--- src/rtl/deser_pkg.sv ---
// Shared types and constants for the 4-bit serial-to-parallel deserializer.
package deser_pkg;

  localparam int WORD_BITS = 4;
  localparam int CNT_W     = $clog2(WORD_BITS);

  typedef enum logic {
    COLLECT = 1'b0,
    FULL    = 1'b1
  } state_e;

  // Shift-register slot for the bit arriving at position cnt of the word.
  function automatic logic [CNT_W-1:0] bit_pos(input logic [CNT_W-1:0] cnt,
                                               input logic             msb_first);
    return msb_first ? (CNT_W'(WORD_BITS - 1) - cnt) : cnt;
  endfunction

endpackage

--- src/rtl/deser_4b_ctrl.sv ---
// Two-state word-assembly FSM with bit counter; flags the transfer that completes a word.
module deser_4b_ctrl
  import deser_pkg::*;
(
  input  logic             clk,
  input  logic             reset,
  input  logic             in_xfer,
  input  logic             out_rdy,
  output state_e           state,
  output logic [CNT_W-1:0] count,
  output logic             load
);

  state_e           state_q, state_d;
  logic [CNT_W-1:0] count_q, count_d;

  always_ff @(posedge clk or negedge reset) begin
    if (!reset) begin
      state_q <= COLLECT;
      count_q <= '0;
    end else begin
      state_q <= state_d;
      count_q <= count_d;
    end
  end

  always_comb begin
    state_d = state_q;
    count_d = count_q;
    case (state_q)
      COLLECT: begin
        if (in_xfer) begin
          count_d = count_q + 1'b1;
          if (count_q == CNT_W'(WORD_BITS - 1)) state_d = FULL;
        end
      end
      FULL: begin
        // A bit accepted alongside the drain becomes bit 0 of the next word.
        if (out_rdy) begin
          state_d = COLLECT;
          count_d = in_xfer ? CNT_W'(1) : '0;
        end
      end
      default: begin
        state_d = COLLECT;
        count_d = '0;
      end
    endcase
  end

  always_comb begin
    load = (state_q == COLLECT) && in_xfer && (count_q == CNT_W'(WORD_BITS - 1));
  end

  assign state = state_q;
  assign count = count_q;

endmodule

--- src/rtl/deser_4b.sv ---
// Serial-in, 4-bit parallel-out deserializer with valid/ready handshakes on both sides.
module deser_4b
  import deser_pkg::*;
#(
  parameter bit MSB_FIRST = 1'b0
) (
  input  logic                 clk,
  input  logic                 reset,
  input  logic                 in_val,
  input  logic                 in_bit,
  output logic                 in_rdy,
  output logic                 out_val,
  output logic [WORD_BITS-1:0] out_data,
  input  logic                 out_rdy
);

  state_e               state;
  logic [CNT_W-1:0]     count;
  logic                 load;
  logic                 rdy_int;
  logic                 in_xfer;
  logic [CNT_W-1:0]     wr_pos;
  logic [WORD_BITS-1:0] shreg_q, shreg_d;
  logic [WORD_BITS-1:0] data_q, data_d;

  // Flops are already held by the async reset, so only the visible ready is gated.
  assign rdy_int = (state == COLLECT) || out_rdy;
  assign in_rdy  = reset && rdy_int;
  assign in_xfer = in_val && rdy_int;
  assign out_val = (state == FULL);
  assign wr_pos  = bit_pos(count, MSB_FIRST);

  deser_4b_ctrl u_ctrl (
    .clk     (clk),
    .reset   (reset),
    .in_xfer (in_xfer),
    .out_rdy (out_rdy),
    .state   (state),
    .count   (count),
    .load    (load)
  );

  always_comb begin
    shreg_d = shreg_q;
    if (in_xfer) shreg_d[wr_pos] = in_bit;
    data_d = load ? shreg_d : data_q;
  end

  always_ff @(posedge clk or negedge reset) begin
    if (!reset) begin
      shreg_q <= '0;
      data_q  <= '0;
    end else begin
      shreg_q <= shreg_d;
      data_q  <= data_d;
    end
  end

  assign out_data = data_q;

endmodule

--- config.mk ---
export PLATFORM = asap7
export DESIGN_NAME = deser_4b
export DESIGN_NICKNAME = d
export VERILOG_FILES = /design/src/rtl/deser_pkg.sv /design/src/rtl/deser_4b_ctrl.sv /design/src/rtl/deser_4b.sv
export SDC_FILE = /design/constraint.sdc
export NUM_CORES = 1
export LEC_CHECK = 0
export ABC_AREA = 1
export BUFFER_PORTS_ARGS = -buffer_cell BUFx3_ASAP7_75t_R
export CORE_UTILIZATION = 40
export CORNER = BC
export CTS_BUF_LIST = BUFx8_ASAP7_75t_R
export DETAILED_ROUTE_END_ITERATION = 7
export HOLD_SLACK_MARGIN = 5.0
export SLEW_MARGIN = 30
export SYNTH_ARGS = -nofsm -noshare
export SYNTH_HDL_FRONTEND = slang
export SYNTH_SLANG_ARGS = --single-unit
--- constraint.sdc ---
# times in ps, capacitances in fF
create_clock -name clk -period 170 [get_ports clk]
set_clock_uncertainty 10 [all_clocks]
set_input_delay 25.5 -clock clk [delete_from_list [all_inputs] [get_ports clk]]
set_output_delay 25.5 -clock clk [all_outputs]
set_load 5 [all_outputs]
==> After elaboration in Yosys (flattened, before gate mapping) <==
Index checks and enable logic that the tools add are counted.
{ "totals": {"regBits": 11, "latchBits": 0, "ram_bits": 0, "rom_bits": 0, "out_inout_bits": 6, "elab_cells": 30, "n_memories": 0} }
{ "classes": {"addsub": 1, "n_mul": 0, "div_mod_pow": 0, "magnitude_cmp": 2, "n_eq_ne": 3, "shift": 0, "muxes": 12, "n_bitwise": 1, "reduce_logical": 7} }
{ "op_table": {"columns": ["op", "n"], "rows": [
  ["$logic_and 1x1->1", 5],
  ["$mux 1", 5],
  ["$bwmux 4", 1],
  ["$mux 2", 2],
  ["$mux 4", 1],
  ["$pmux 2 s2", 1],
  ["$lt 2x3->1 const B", 1],
  ["$add 2x1->2 const B", 1],
  ["$demux 1 s2", 1],
  ["$eq 2x2->1 const B", 1],
  ["$ge 2x1->1 const B", 1],
  ["$ne 2x1->1 const B", 1],
  ["$ne 2x2->1 const B", 1],
  ["$pmux 1 s2", 1],
  ["$reduce_and 2->1", 1],
  ["$logic_or 1x1->1", 1],
  ["$not 1->1", 1]
]} }

==> Logic depth before layout (Yosys ltp) <==
Gate-level depths: netlist of the first run.
{ "depth": {"ltp_word": 6, "mapped_depth": 6} }

==> Cells and area by module <==
A second synthesis of the first run with hierarchy kept.
{ "hier_totals": {"hier_cells": 81, "area_unflattened_um2": 11.256} }
{ "modules_own_cells": {"columns": ["mod", "n_inst", "cells_each", "area_each_um2"], "rows": [
  ["deser_4b", 1, 60, 7.829],
  ["deser_4b_ctrl", 1, 21, 3.426]
]} }

==> Least setup slack after synthesis of the first run <==
No wires, ideal clock.
{ "synth_path": {"path_kind": "register to register", "from": "register u_ctrl.count_q[0] (netlist: u_ctrl.count[0])", "to": "register data_q[0] (netlist: out_data[0])", "arrival_time_ps": 132.3, "required_ps": 145.1, "setup_slack_ps": 12.8, "path_stages_with_launch": 7, "synth_period_minus_slack_ps": 157.2, "cell_sequence": "DFFASRHQNx1 > INVx2 > NAND2x2 > NOR2x2 > INVx2 > NAND2x1 > NAND2x2"} }
{ "synth_between": {"elab_chain_len": 6, "word_cells_on_any_way": 9, "cone_classes": "order compare: 2; eq/ne: 1; mux: 4; reduce/logical: 2"} }
{ "synth_rtl": {"columns": ["item", "line", "text"], "rows": [
  ["from (decl)", "deser_4b_ctrl.sv:15", "logic [CNT_W-1:0] count_q, count_d;"],
  ["from (signal assigned)", "deser_4b_ctrl.sv:23", "count_q <= count_d;"],
  ["$lt 2x3->1 (not written as such) / $ge 2x1->1 (equally long branches)", "deser_4b.sv:45", "if (in_xfer) shreg_d[wr_pos] = in_bit;"],
  ["$logic_and 1x1->1 (not written as such)", "deser_4b.sv:45", null],
  ["$mux 1 (not written as such)", "deser_4b.sv:45", null],
  ["$demux 1 s2", "deser_4b.sv:45", null],
  ["$bwmux 4", "deser_4b.sv:45", null],
  ["$mux 4", "deser_4b.sv:45", null],
  ["to (signal assigned)", "deser_4b.sv:55", "data_q <= data_d;"],
  ["to (decl)", "deser_4b.sv:24", "logic [WORD_BITS-1:0] data_q, data_d;"]
]} }
Parallel ways exist; a longest one is shown, timed or not.
A chain may end at the register's enable or synchronous reset.

==> Worst setup path after layout of the first run <==
{ "layout_path": {"from": "register u_ctrl.state_q (netlist: u_ctrl.state)", "to": "output port in_rdy"} }
{ "layout_between": {"elab_chain_len": 3} }
{ "layout_rtl": {"columns": ["item", "line", "text"], "rows": [
  ["from (decl)", "deser_4b_ctrl.sv:14", "state_e state_q, state_d;"],
  ["from (signal assigned)", "deser_4b_ctrl.sv:22", "state_q <= state_d;"],
  ["$not 1->1", "deser_4b.sv:27", "assign rdy_int = (state == COLLECT) || out_rdy;"],
  ["$logic_or 1x1->1", "deser_4b.sv:27", null],
  ["$logic_and 1x1->1", "deser_4b.sv:28", "assign in_rdy = reset && rdy_int;"],
  ["to (decl)", "deser_4b.sv:11", "output logic in_rdy,"]
]} }
No other way between the ends.

==> results of run 1 <==
-- what timing repair did --
action                     in CTS  in global routing
hold buffers                    3                  0
setup buffers                   1                  0
setup endpoints to repair       1                  0
hold endpoints to repair       12                  0
gates resized for setup         0                  0
-- worst max-delay path by stage --
stage,slack [ps],to
6_report,7,in_rdy
3_5_place_dp,15,out_data[3]$_DFFE_PN0P_
3_3_place_gp,16,out_data[3]$_DFFE_PN0P_
5_1_grt,5,in_rdy
2_1_floorplan,13,out_data[0]$_DFFE_PN0P_
4_1_cts,8,in_rdy
-- critical path, cell delays in order, from the launching register on --
cell	delay, ps
DFFASRHQNx1_ASAP7_75t_R	43
BUFx3_ASAP7_75t_R	19
OA21x2_ASAP7_75t_R	17
BUFx3_ASAP7_75t_R	16
-- power groups by stage --
| stage | logic (mW) | registers [mW] | clock network [mW] |
|---|---|---|---|
| after global routing | 0.332 | 0.192 | 0.121 |
| final | 0.318 | 0.189 | 0.116 |
| after floorplan | 0.261 | 0.188 | 0 |
| after CTS | 0.321 | 0.189 | 0.117 |
| after detailed placement | 0.310 | 0.194 | 0 |
| after global placement | 0.310 | 0.193 | 0 |
-- registers in the layout, summed over array words and instances, names as in the netlist --
register	count
out_data	4
shreg_q	4
u_ctrl.count	2
u_ctrl.state	1
-- logic make-up (layout without fill, tap and decap cells) --
family,after synthesis,after routing,synth area share
AO/OA/AOI/OAI,14,14,0.165
AND/OR/NAND/NOR,24,24,0.290
other,1,11,0.00463
buffers and inverters,17,37,0.0988
flip-flops,11,11,0.441
-- layout by cell type (no fill, tap or decap), drive strengths merged, types with 2 or more instances in the layout --
| master | n |
|---|---|
| AO21 | 2 |
| AOI21 | 4 |
| BUF | 20 |
| DFFASRHQN | 11 |
| INV | 17 |
| NAND2 | 14 |
| NOR3 | 4 |
| OA21 | 2 |
| OAI21 | 5 |
| OR2 | 4 |
| TIEHI | 11 |
-- layer usage --
layer / global-route usage / share of wire
M7: 0 / 0
M6: 0 / 0
M5: 0.0158 / 0.021
M4: 0.0274 / 0.085
M3: 0.0799 / 0.49
M2: 0.0851 / 0.40
-- layout make-up --
type / instances / area (µm²) / share of cell area
Tap cell: 34 / 0.991 / 0.0778
Timing Repair Buffer: 17 / 1.44 / 0.113
Clock inverter: 1 / 0.0437 / 0.00343
Sequential cell: 11 / 4.17 / 0.327
Clock buffer: 3 / 0.525 / 0.0412
Tie cell: 11 / 0.481 / 0.0378
Inverter: 16 / 0.787 / 0.0618
Multi-Input combinational cell: 38 / 4.30 / 0.338
==> metrics.sh, run 1 <==
SETUP_SLACK_PS=7.05
CLOCK_POWER_SHARE=0.186
GP_ROUTABILITY_CONGESTION=0.518
STATUS='complete, no violations'
SYNTH_CELL_TYPES=17
YS.FLOP_TYPE='DFFASRHQNx1_ASAP7_75t_R'
COMBINATIONALPOWERSHARE=0.510
DRT_FIRST_ITER_VIOLATIONS=8
MAX_CLK_RATE_MHz=6140
TMIN_FINAL_PS=163
WORST_HOLD_SLACK_PS=9.05
SYNTH_COMMON_CELLS='12 x INVx1_ASAP7_75t_R, 11 x DFFASRHQNx1_ASAP7_75t_R, 9 x NAND2x1_ASAP7_75t_R'
IR_WORST_VDD_mV=12.6
SETUP.REG_TO_REG.WORST_SLACK_PS=13
DIODES=0
H-TREE-DEPTH=1
FLOW.AREA_GROWTH_FROM_SYNTHESIS_PCT=34.9
UNREPAIRED_SETUP_ENDPOINTS_AFTER_GLOBAL_ROUTING='no'
WIRELENGTH_UM=142
POSTSYNTHAREAPERCELL_UM2=0.141
SYNTHARSTFLOPSHARE=1.00
DRC=0
SYNTH.LARGEST_AREA_CELL='DFFASRHQNx1_ASAP7_75t_R'
DETAIL_ROUTE.FIRST_PASS.ITERATIONS=2
M2_LENGTH_UM=57
YOSYS_REGISTER_BITS=11
SHARE_OF_POST_ROUTE_CELLS_WITH_DRIVE_STRENGTH_ABOVE_1=0.371
DIE_Y_EXTENT_UM=6.86
TIMING_WORST_SLEW_PIN_VALUE_PS=36.9
SYNTH_MOST_COMMON_CELL='INVx1_ASAP7_75t_R'
REGTOREGSTARTPOINT='u_ctrl.count[1]$_DFFE_PN0P_'
HEADROOM_TO_THE_MAX_SLEW_LIMIT=0.885
POST_DRT_VIA_CELL_RATIO=4.73
INSERTION_DELAY_PS=32
CORE.ROWCOUNT=17
ROUTE.M4.WL_UM=12
GROUTE.USAGE.OVERALL=0.0423
ROUTE.DETAILED.WL_PER_INST_UM=1.08
M3ROUTEDLENGTH_UM=69
FIN_CRIT_SH=0.959
SETUP-VIOLATIONS-FINAL=0
CRITICAL_REGISTER_TO_REGISTER_PATH_ENDPOINT='out_data[3]$_DFFE_PN0P_'
PLACEMENT.CELL_AREA_UM2=11.9
CRIT_PATH_MAX_FANOUT=4
PATH_CLASS='flip-flop to output pin'
SEQ_AREA_FRAC_SYNTH=0.441
WORSTPATHARRIVAL_PS=127
DP_SLACK_PS=15.1
GRT_START_MAX_NET_PINS=12
FINALHOLDVIOLCOUNT=0
STARTPOINT_CLASS_OF_THE_CRITICAL_PATH='flip-flop'
FINAL-INSTANCE-COUNT-EXCL-FILL=131
DRV_CAP=0
POST_SYNTH_INSTANCE_AREA_UM2=9.45
CP-END-KIND='output pin'
POWER.SWITCHING_FRACTION=0.404
CRIT_PATH_START='u_ctrl.state$_DFF_PN0_'
POWER_FRAC_SEQ=0.303
CLKSLEWWORSTSETUPHOLDPATHS_PS=9
TNS_PS=0
WORST_CASE_CLOCK_BUFFER_DEPTH=2
CP.REQUIRED_PS=135
CTS_BUFFERS=3
SYNTH.YOSYS.WARNINGS=1
CTS-ROOT-BUF='BUFx8_ASAP7_75t_R'
FIRST_GLOBAL_VIAS=594
DIE_OUTLINE_WIDTH_UM=6.86
POST-LAYOUT-TOTAL-POWER_mW=0.623
RR_WORST_DEPTH=6
BUFFER_PORTS.INSERTED=10
GRT_PASS1_WL_UM=253
CORE_REGION_AREA_UM2=22.1
CLASSIFICATION_OF_THE_WORST_SLACK_HOLD_PATH='input pin to asynchronous set/reset pin'
INITIAL_UTILIZATION=0.428
SYNTH_TOP_CELLS_BY_AREA='DFFASRHQNx1_ASAP7_75t_R 44%, NAND2x1_ASAP7_75t_R 8.3%, NAND2x2_ASAP7_75t_R 7.7%'
POWER.STATIC_LEAKAGE_nW=6.03
ROUTED-VIA-COUNT=619
POWER_DENSITY_nW_PER_UM2=48900
POWER.INTERNAL_mW=0.371
LAYOUT.FILLER_CELLS=134
TRITONCTS_CLOCK_TREE='done'
IO_PINS=11
HPWL_UM=115
FINAL_CORE_UTIL=0.578
PLACE_INST=123
NETS=103
SLEW_VIOL_FINAL=0
SYNTH_TOP_CELL_AREA_SHARE=0.441
GLOBAL_ROUTE.OVERFLOW_TOTAL=0
FINAL_CELL_AREA_UM2=12.7
NETLIST_INSTANCES=67
ANTENNA_NETS_POST_ROUTE=0
DIE_AREA_UM2=47.1
CTS.SINK_COUNT=11
TOTAL_SWITCHING_POWER_mW=0.252
No activity file was read; power rests on OpenSTA's default activity.
==> run 2, diff against run 1 <==
- CORE_UTILIZATION: 40 -> 45
- PLACE_DENSITY: unset -> 0.67
- SETUP_SLACK_MARGIN: unset -> 40.0
- clock period: 170 -> 155 ps (I/O delays scaled with it)
==> run 2 against run 1 <==
Net effect: the run now ends with setup timing unresolved; total power rose by 25%; die area fell by 7.9%; final cell count rose by 6.1%; design area rose by 8.9%; routed wire length rose by 18%; hold slack got worse by 3.1 ps; largest cell class unchanged.
==> metrics.sh, run 2 (synthesized netlist as in run 1, its figures left out) <==
STATUS='finished, violations left'
FAILED_CHECKS='setup timing'
PLACEMENT.CELL_AREA_UM2=12.0  # +1.1%
POWER.STATIC_LEAKAGE_nW=7.26  # +20%
FINAL_COMMON_CELL='BUFx3_ASAP7_75t_R'
NETS=113  # +9.7%
PATH_CLASS='flip-flop to output pin'
GROUTE.USAGE.OVERALL=0.0535  # +0.0112
FIN_CRIT_SH=1.03
POWER_FRAC_SEQ=0.260  # -0.043
POST_DRT_VIA_CELL_RATIO=4.89  # +3.5%
H-TREE-DEPTH=1  # unchanged
CORE.ROWCOUNT=16  # -1
TIMING_WORST_SLEW_PIN_VALUE_PS=37.2  # +0.261 ps
PLACE_INST=123  # unchanged
DIE_AREA_UM2=43.3  # -7.9%
RR_WORST_DEPTH=6  # unchanged
GRT_START_MAX_NET_PINS=12  # unchanged
IO_PINS=11  # unchanged
CELL_FAMILY_WITH_THE_LARGEST_SHARE_OF_CRITICAL_PATH_DELAY='flip-flops'
DRT_FIRST_ITER_VIOLATIONS=8  # unchanged
ANTENNA_NETS_POST_ROUTE=0  # unchanged
MAX_CLK_RATE_MHz=6280
FIRST_GLOBAL_VIAS=685  # +15%
CTS-ROOT-BUF='BUFx8_ASAP7_75t_R'
SLOWEST_CELL_DELAY_ON_CRITICAL_PATH_PS=44  # about the same
DIE_OUTLINE_WIDTH_UM=6.58  # -4.1%
WIRELENGTH_UM=167  # +18%
CRIT_PATH_START='u_ctrl.state$_DFF_PN0_'
TRITONCTS_CLOCK_TREE='done'
FINALHOLDVIOLCOUNT=0  # unchanged
INITIAL_UTILIZATION=0.482  # +0.0539
CORE_REGION_AREA_UM2=19.6  # -11%
DRC=0  # unchanged
CLKSLEWWORSTSETUPHOLDPATHS_PS=9  # about the same
LAYOUT_COMMON_CELLS='21 x BUFx3_ASAP7_75t_R, 13 x INVx1_ASAP7_75t_R, 11 x DFFASRHQNx1_ASAP7_75t_R, 11 x TIEHIx1_ASAP7_75t_R'
SETUP_SLACK_PS=-4.30  # -11.4 ps
SETUP-VIOLATIONS-FINAL=1  # +1
WORST_CASE_CLOCK_BUFFER_DEPTH=2  # unchanged
CP-END-KIND='output pin'
COMBINATIONALPOWERSHARE=0.577  # +0.067
CRITICAL_REGISTER_TO_REGISTER_PATH_ENDPOINT='out_data[3]$_DFFE_PN0P_'
HEADROOM_TO_THE_MAX_SLEW_LIMIT=0.884  # about the same
CTS_BUFFERS=3  # unchanged
GRT_PASS1_WL_UM=282  # +11%
STAGES_ON_WORST_SETUP_PATH=3  # unchanged
MULTIINPUTGATEAREA_UM2=4.43  # +3.1%
CPMAXSTAGEDELAYCELL='DFFASRHQNx1_ASAP7_75t_R'
SLEW_VIOL_FINAL=0  # unchanged
IR_WORST_VDD_mV=16.1  # +28%
HPWL_UM=119  # +3.2%
POWER_DENSITY_nW_PER_UM2=56300  # +15%
TOTAL_SWITCHING_POWER_mW=0.305  # +21%
DIE_Y_EXTENT_UM=6.58  # -4.1%
ROUTE.DETAILED.WL_PER_INST_UM=1.20  # +11%
POWER.INTERNAL_mW=0.476  # +28%
CRIT_PATH_CELL_TRACE='BUFx3, OA21x2, BUFx6f'
ROUTED-VIA-COUNT=680  # +9.9%
SETUP.REG_TO_REG.WORST_SLACK_PS=0.3  # -13 ps
DETAIL_ROUTE.FIRST_PASS.ITERATIONS=2  # unchanged
FINAL_CELL_AREA_UM2=13.9  # +8.9%
GLOBAL_ROUTE.OVERFLOW_TOTAL=0  # unchanged
CP.REQUIRED_PS=122  # -13 ps
INSERTION_DELAY_PS=32  # about the same
FINAL-INSTANCE-COUNT-EXCL-FILL=139  # +6.1%
SEQCELLAREA_UM2=4.17  # unchanged
BUFFER_PORTS.INSERTED=10  # unchanged
WORSTPATHARRIVAL_PS=126  # about the same
CLASSIFICATION_OF_THE_WORST_SLACK_HOLD_PATH='input pin to asynchronous set/reset pin'
CP_NUM_BUF_INV=2  # unchanged
REGTOREGSTARTPOINT='u_ctrl.state$_DFF_PN0_'
STARTPOINT_CLASS_OF_THE_CRITICAL_PATH='flip-flop'
SHARE_OF_POST_ROUTE_CELLS_WITH_DRIVE_STRENGTH_ABOVE_1=0.458  # +0.0868
CRIT_END='in_rdy'
DIODES=0  # unchanged
GP_ROUTABILITY_CONGESTION=0.493  # -4.9%
FINAL_CORE_UTIL=0.708  # +0.131
CLOCK_POWER_SHARE=0.163  # -0.023
POWER.SWITCHING_FRACTION=0.391  # -0.0131
LAYOUT.FILLER_CELLS=104  # -22%
FLOW.AREA_GROWTH_FROM_SYNTHESIS_PCT=46.9
TMIN_FINAL_PS=159
UNREPAIRED_SETUP_ENDPOINTS_AFTER_GLOBAL_ROUTING='yes'
POST-LAYOUT-TOTAL-POWER_mW=0.781  # +25%
DRV_CAP=0  # unchanged
CTS.SINK_COUNT=11  # unchanged
CRIT_PATH_MAX_FANOUT=3  # -1
run 2: power by group through the flow:
stage	sequential, mW	clock [mW]	combinational [mW]
floorplan	0.207	0	0.287
global placement	0.207	0	0.360
detailed placement	0.208	0	0.362
CTS	0.203	0.129	0.436
global route	0.205	0.132	0.467
finish	0.203	0.127	0.451
run 2: worst min-delay path by stage:
stage / to / slack (ps) / cells after the start
after floorplan: out_data[0]$_DFFE_PN0P_ / -4 / 0
after global placement: u_ctrl.count[1]$_DFFE_PN0P_ / 18 / 1
after detailed placement: shreg_q[1]$_DFF_PN0_ / 18 / 1
after CTS: shreg_q[1]$_DFF_PN0_ / 7 / 3
after global routing: shreg_q[2]$_DFF_PN0_ / 7 / 3
final: shreg_q[1]$_DFF_PN0_ / 6 / 3
run 2: stage by stage:
step	TNS, ps	hold slack [ps]	worst slack [ps]
6_report	-4.30	5.92	-4.30
5_1_grt	-18.1	6.79	-6.07
4_1_cts	-2.83	6.73	-2.83
3_5_place_dp	0	17.7	5.14
3_3_place_gp	0	17.7	6.18
2_1_floorplan	0	-3.65	1.13
run 2: worst reg2reg max path: stages, from the launching register on:
cell                     delay, ps
DFFASRHQNx1_ASAP7_75t_R         43
BUFx3_ASAP7_75t_R               19
OAI21x1_ASAP7_75t_R             14
BUFx3_ASAP7_75t_R               22
NOR3x1_ASAP7_75t_R              13
OAI21x1_ASAP7_75t_R             13
NAND2x2_ASAP7_75t_R              9
run 2: repair_timing:
item	4_1_cts	5_1_grt
hold buffers	3	0
pin swaps	10	5
resized for setup	7	0
setup buffers	7	2
endpoints found under the hold margin	12	0
endpoints found under the setup margin	17	17
cloned	0	0
run 2: cell type report:
type | count | area share
inverter | 16 | 0.0578
multi-input combinational | 38 | 0.319
timing repair buffer | 27 | 0.180
tap | 32 | 0.0672
sequential | 11 | 0.300
clock inverter | 1 | 0.00315
tie | 11 | 0.0347
clock buffer | 3 | 0.0378
run 2: per-layer routing:
layer,wire [µm],track usage,vias to the layer above
M1,-,-,272
M2,57,0.102,361
M3,89,0.112,41
M4,16,0.0267,6
M5,4,0.0193,0
M6,0,0,0
M7,0,0,-
==> run 3, diff against run 2 <==
- CORE_ASPECT_RATIO: unset -> 1.5
- CORE_UTILIZATION: 45 -> 25
- PLACE_DENSITY: 0.67 -> unset
==> run 3 against run 2 <==
Net effect: the flow still finishes with violations (setup timing); design area grew 4.4%; critical path depth is the same; non-clock buffer count grew 1; combinational power shrank 2%; worst setup slack gained 2.0 ps; die area grew 54%; flip-flop and latch count is the same; sequential share of layout area shrank 1.3 points; final cell count grew 17%; register-to-register slack gained 4 ps; sequential power is essentially flat; critical path type unchanged; largest power group unchanged.
==> metrics.sh, run 3 (synthesized netlist as in run 1, its figures left out) <==
CRITICAL_REGISTER_TO_REGISTER_PATH_ENDPOINT='out_data[3]$_DFFE_PN0P_'
WORST_CASE_CLOCK_BUFFER_DEPTH=2  # unchanged
WIRELENGTH_UM=163  # -2.4%
GROUTE.USAGE.OVERALL=0.0351  # -0.0183
CORE_REGION_AREA_UM2=36.2  # +85%
TRITONCTS_CLOCK_TREE='done'
FAILED_CHECKS='setup timing'
BUFFER_PORTS.INSERTED=10  # unchanged
TIMING_WORST_SLEW_PIN_VALUE_PS=40.1  # +2.89 ps
SEQCELLAREA_UM2=4.17  # unchanged
POST-LAYOUT-TOTAL-POWER_mW=0.772  # -1.2%
TMIN_FINAL_PS=157  # -2.02 ps
GRT_START_MAX_NET_PINS=12  # unchanged
STATUS='finished, violations left'
DIODES=0  # unchanged
FIN_CRIT_SH=1.01  # -0.0130
DIE_OUTLINE_WIDTH_UM=7.02  # +6.6%
GRT_PASS1_WL_UM=293  # +3.9%
CLKSLEWWORSTSETUPHOLDPATHS_PS=9  # about the same
CTS-ROOT-BUF='BUFx8_ASAP7_75t_R'
GLOBAL_ROUTE.OVERFLOW_TOTAL=0  # unchanged
TOTAL_SWITCHING_POWER_mW=0.299  # -2.2%
H-TREE-DEPTH=1  # unchanged
STARTPOINT_CLASS_OF_THE_CRITICAL_PATH='flip-flop'
DRT_FIRST_ITER_VIOLATIONS=9  # +1
SETUP_SLACK_PS=-2.28  # +2.02 ps
GP_ROUTABILITY_CONGESTION=0.499  # +1.3%
FIRST_GLOBAL_VIAS=686  # +0.15%
CORE.ROWCOUNT=27  # +11
POWER.STATIC_LEAKAGE_nW=7.14  # -1.6%
DETAIL_ROUTE.FIRST_PASS.ITERATIONS=3  # +1
RR_WORST_DEPTH=6  # unchanged
POWER.INTERNAL_mW=0.473  # -0.62%
CLOCK_POWER_SHARE=0.166  # +0.003
INSERTION_DELAY_PS=32  # about the same
DRV_CAP=0  # unchanged
POWER_FRAC_SEQ=0.262  # +0.002
WORSTPATHARRIVAL_PS=124  # -2 ps
COMBINATIONALPOWERSHARE=0.572  # -0.005
MAX_CLK_RATE_MHz=6360  # +1.3%
FLOW.AREA_GROWTH_FROM_SYNTHESIS_PCT=53.4
POST_DRT_VIA_CELL_RATIO=3.90  # -20%
POWER.SWITCHING_FRACTION=0.387  # -0.00379
SETUP.REG_TO_REG.WORST_SLACK_PS=4  # +4 ps
CP-END-KIND='output pin'
ANTENNA_NETS_POST_ROUTE=0  # unchanged
ROUTED-VIA-COUNT=631  # -7.2%
SLEW_VIOL_FINAL=0  # unchanged
ROUTE.DETAILED.WL_PER_INST_UM=1.01  # -16%
MULTIINPUTGATEAREA_UM2=4.37  # -1.3%
CLASSIFICATION_OF_THE_WORST_SLACK_HOLD_PATH='input pin to asynchronous set/reset pin'
DRC=0  # unchanged
LAYOUT_COMMON_CELLS='23 x BUFx3_ASAP7_75t_R, 13 x INVx1_ASAP7_75t_R, 11 x DFFASRHQNx1_ASAP7_75t_R, 11 x TIEHIx1_ASAP7_75t_R, 8 x NAND2x1_ASAP7_75t_R'
UNREPAIRED_SETUP_ENDPOINTS_AFTER_GLOBAL_ROUTING='yes'
INITIAL_UTILIZATION=0.261  # -0.221
CTS.SINK_COUNT=11  # unchanged
DIE_Y_EXTENT_UM=9.53  # +45%
POWER_DENSITY_nW_PER_UM2=53200  # -5.4%
SETUP-VIOLATIONS-FINAL=1  # unchanged
LAYOUT.FILLER_CELLS=189  # +82%
REGTOREGSTARTPOINT='u_ctrl.state$_DFF_PN0_'
IR_WORST_VDD_mV=13.1  # -19%
FINAL_CORE_UTIL=0.400  # -0.308
PATH_CLASS='flip-flop to output pin'
CP.REQUIRED_PS=122  # about the same
FINAL_COMMON_CELL='BUFx3_ASAP7_75t_R'
CRIT_PATH_MAX_FANOUT=3  # unchanged
FINALHOLDVIOLCOUNT=0  # unchanged
NETS=114  # +0.88%
DIE_AREA_UM2=66.9  # +54%
SHARE_OF_POST_ROUTE_CELLS_WITH_DRIVE_STRENGTH_ABOVE_1=0.454  # -0.00424
IO_PINS=11  # unchanged
HPWL_UM=118  # -0.25%
CTS_BUFFERS=3  # unchanged
HEADROOM_TO_THE_MAX_SLEW_LIMIT=0.875  # -0.00904
WORST_HOLD_SLACK_PS=6.63  # +0.714 ps
## run 3: final cells by class
cell class / instances / area share
clock buffer: 3 / 0.0362
clock inverter: 1 / 0.00302
inverter: 16 / 0.0553
multi-input combinational: 38 / 0.302
sequential: 11 / 0.288
tap: 54 / 0.109
tie: 11 / 0.0332
timing repair buffer: 28 / 0.174
## run 3: how the worst max path moves through the flow
stage	start	end	slack, ps	cells past startpoint
2_1_floorplan	u_ctrl.count[0]$_DFFE_PN0P_	out_data[0]$_DFFE_PN0P_	1	6
3_3_place_gp	u_ctrl.count[0]$_DFFE_PN0P_	out_data[3]$_DFFE_PN0P_	8	6
3_5_place_dp	u_ctrl.count[0]$_DFFE_PN0P_	out_data[3]$_DFFE_PN0P_	5	6
4_1_cts	u_ctrl.state$_DFF_PN0_	in_rdy	-2	3
5_1_grt	u_ctrl.state$_DFF_PN0_	in_rdy	-5	3
6_report	u_ctrl.state$_DFF_PN0_	in_rdy	-2	3
## run 3: what timing repair did
| action | CTS | global route |
|---|---|---|
| pin swaps | 9 | 2 |
| setup buffers | 8 | 2 |
| hold buffers | 3 | 0 |
| endpoints found under the hold margin | 12 | 0 |
| gates resized for setup | 5 | 1 |
| endpoints found under the setup margin | 17 | 17 |
## run 3: per-layer routing
metal	global-route usage	vias to the layer above	wire (µm)	part of all wire
M1	-	273	-	-
M2	0.0690	331	59	0.36
M3	0.0726	23	87	0.53
M4	0.0161	4	13	0.080
M5	0.0133	0	2	0.012
M6	0	0	0	0
M7	0	-	0	0
## run 3: critical path: stages (launching register included)
cell and delay (ps):
DFFASRHQNx1_ASAP7_75t_R 42, BUFx3_ASAP7_75t_R 18, OA21x2_ASAP7_75t_R 18, BUFx6f_ASAP7_75t_R 14
## run 3: stage by stage
stage / std cells / cell area [µm²] / TNS, ps / worst slack [ps]
floorplan: 77 / 9.90 / 0 / 1.13
global placement: 145 / 12.6 / 0 / 7.59
detailed placement: 145 / 12.6 / 0 / 4.99
CTS: 160 / 14.3 / -1.62 / -1.62
global route: 162 / 14.5 / -6.00 / -5.25
finish: 162 / 14.5 / -2.28 / -2.28
## run 3: power groups by stage
stage	clock (mW)	combinational [mW]	sequential (mW)
floorplan	0	0.287	0.207
global placement	0	0.362	0.206
detailed placement	0	0.362	0.207
CTS	0.129	0.428	0.202
global route	0.133	0.461	0.205
finish	0.128	0.441	0.202
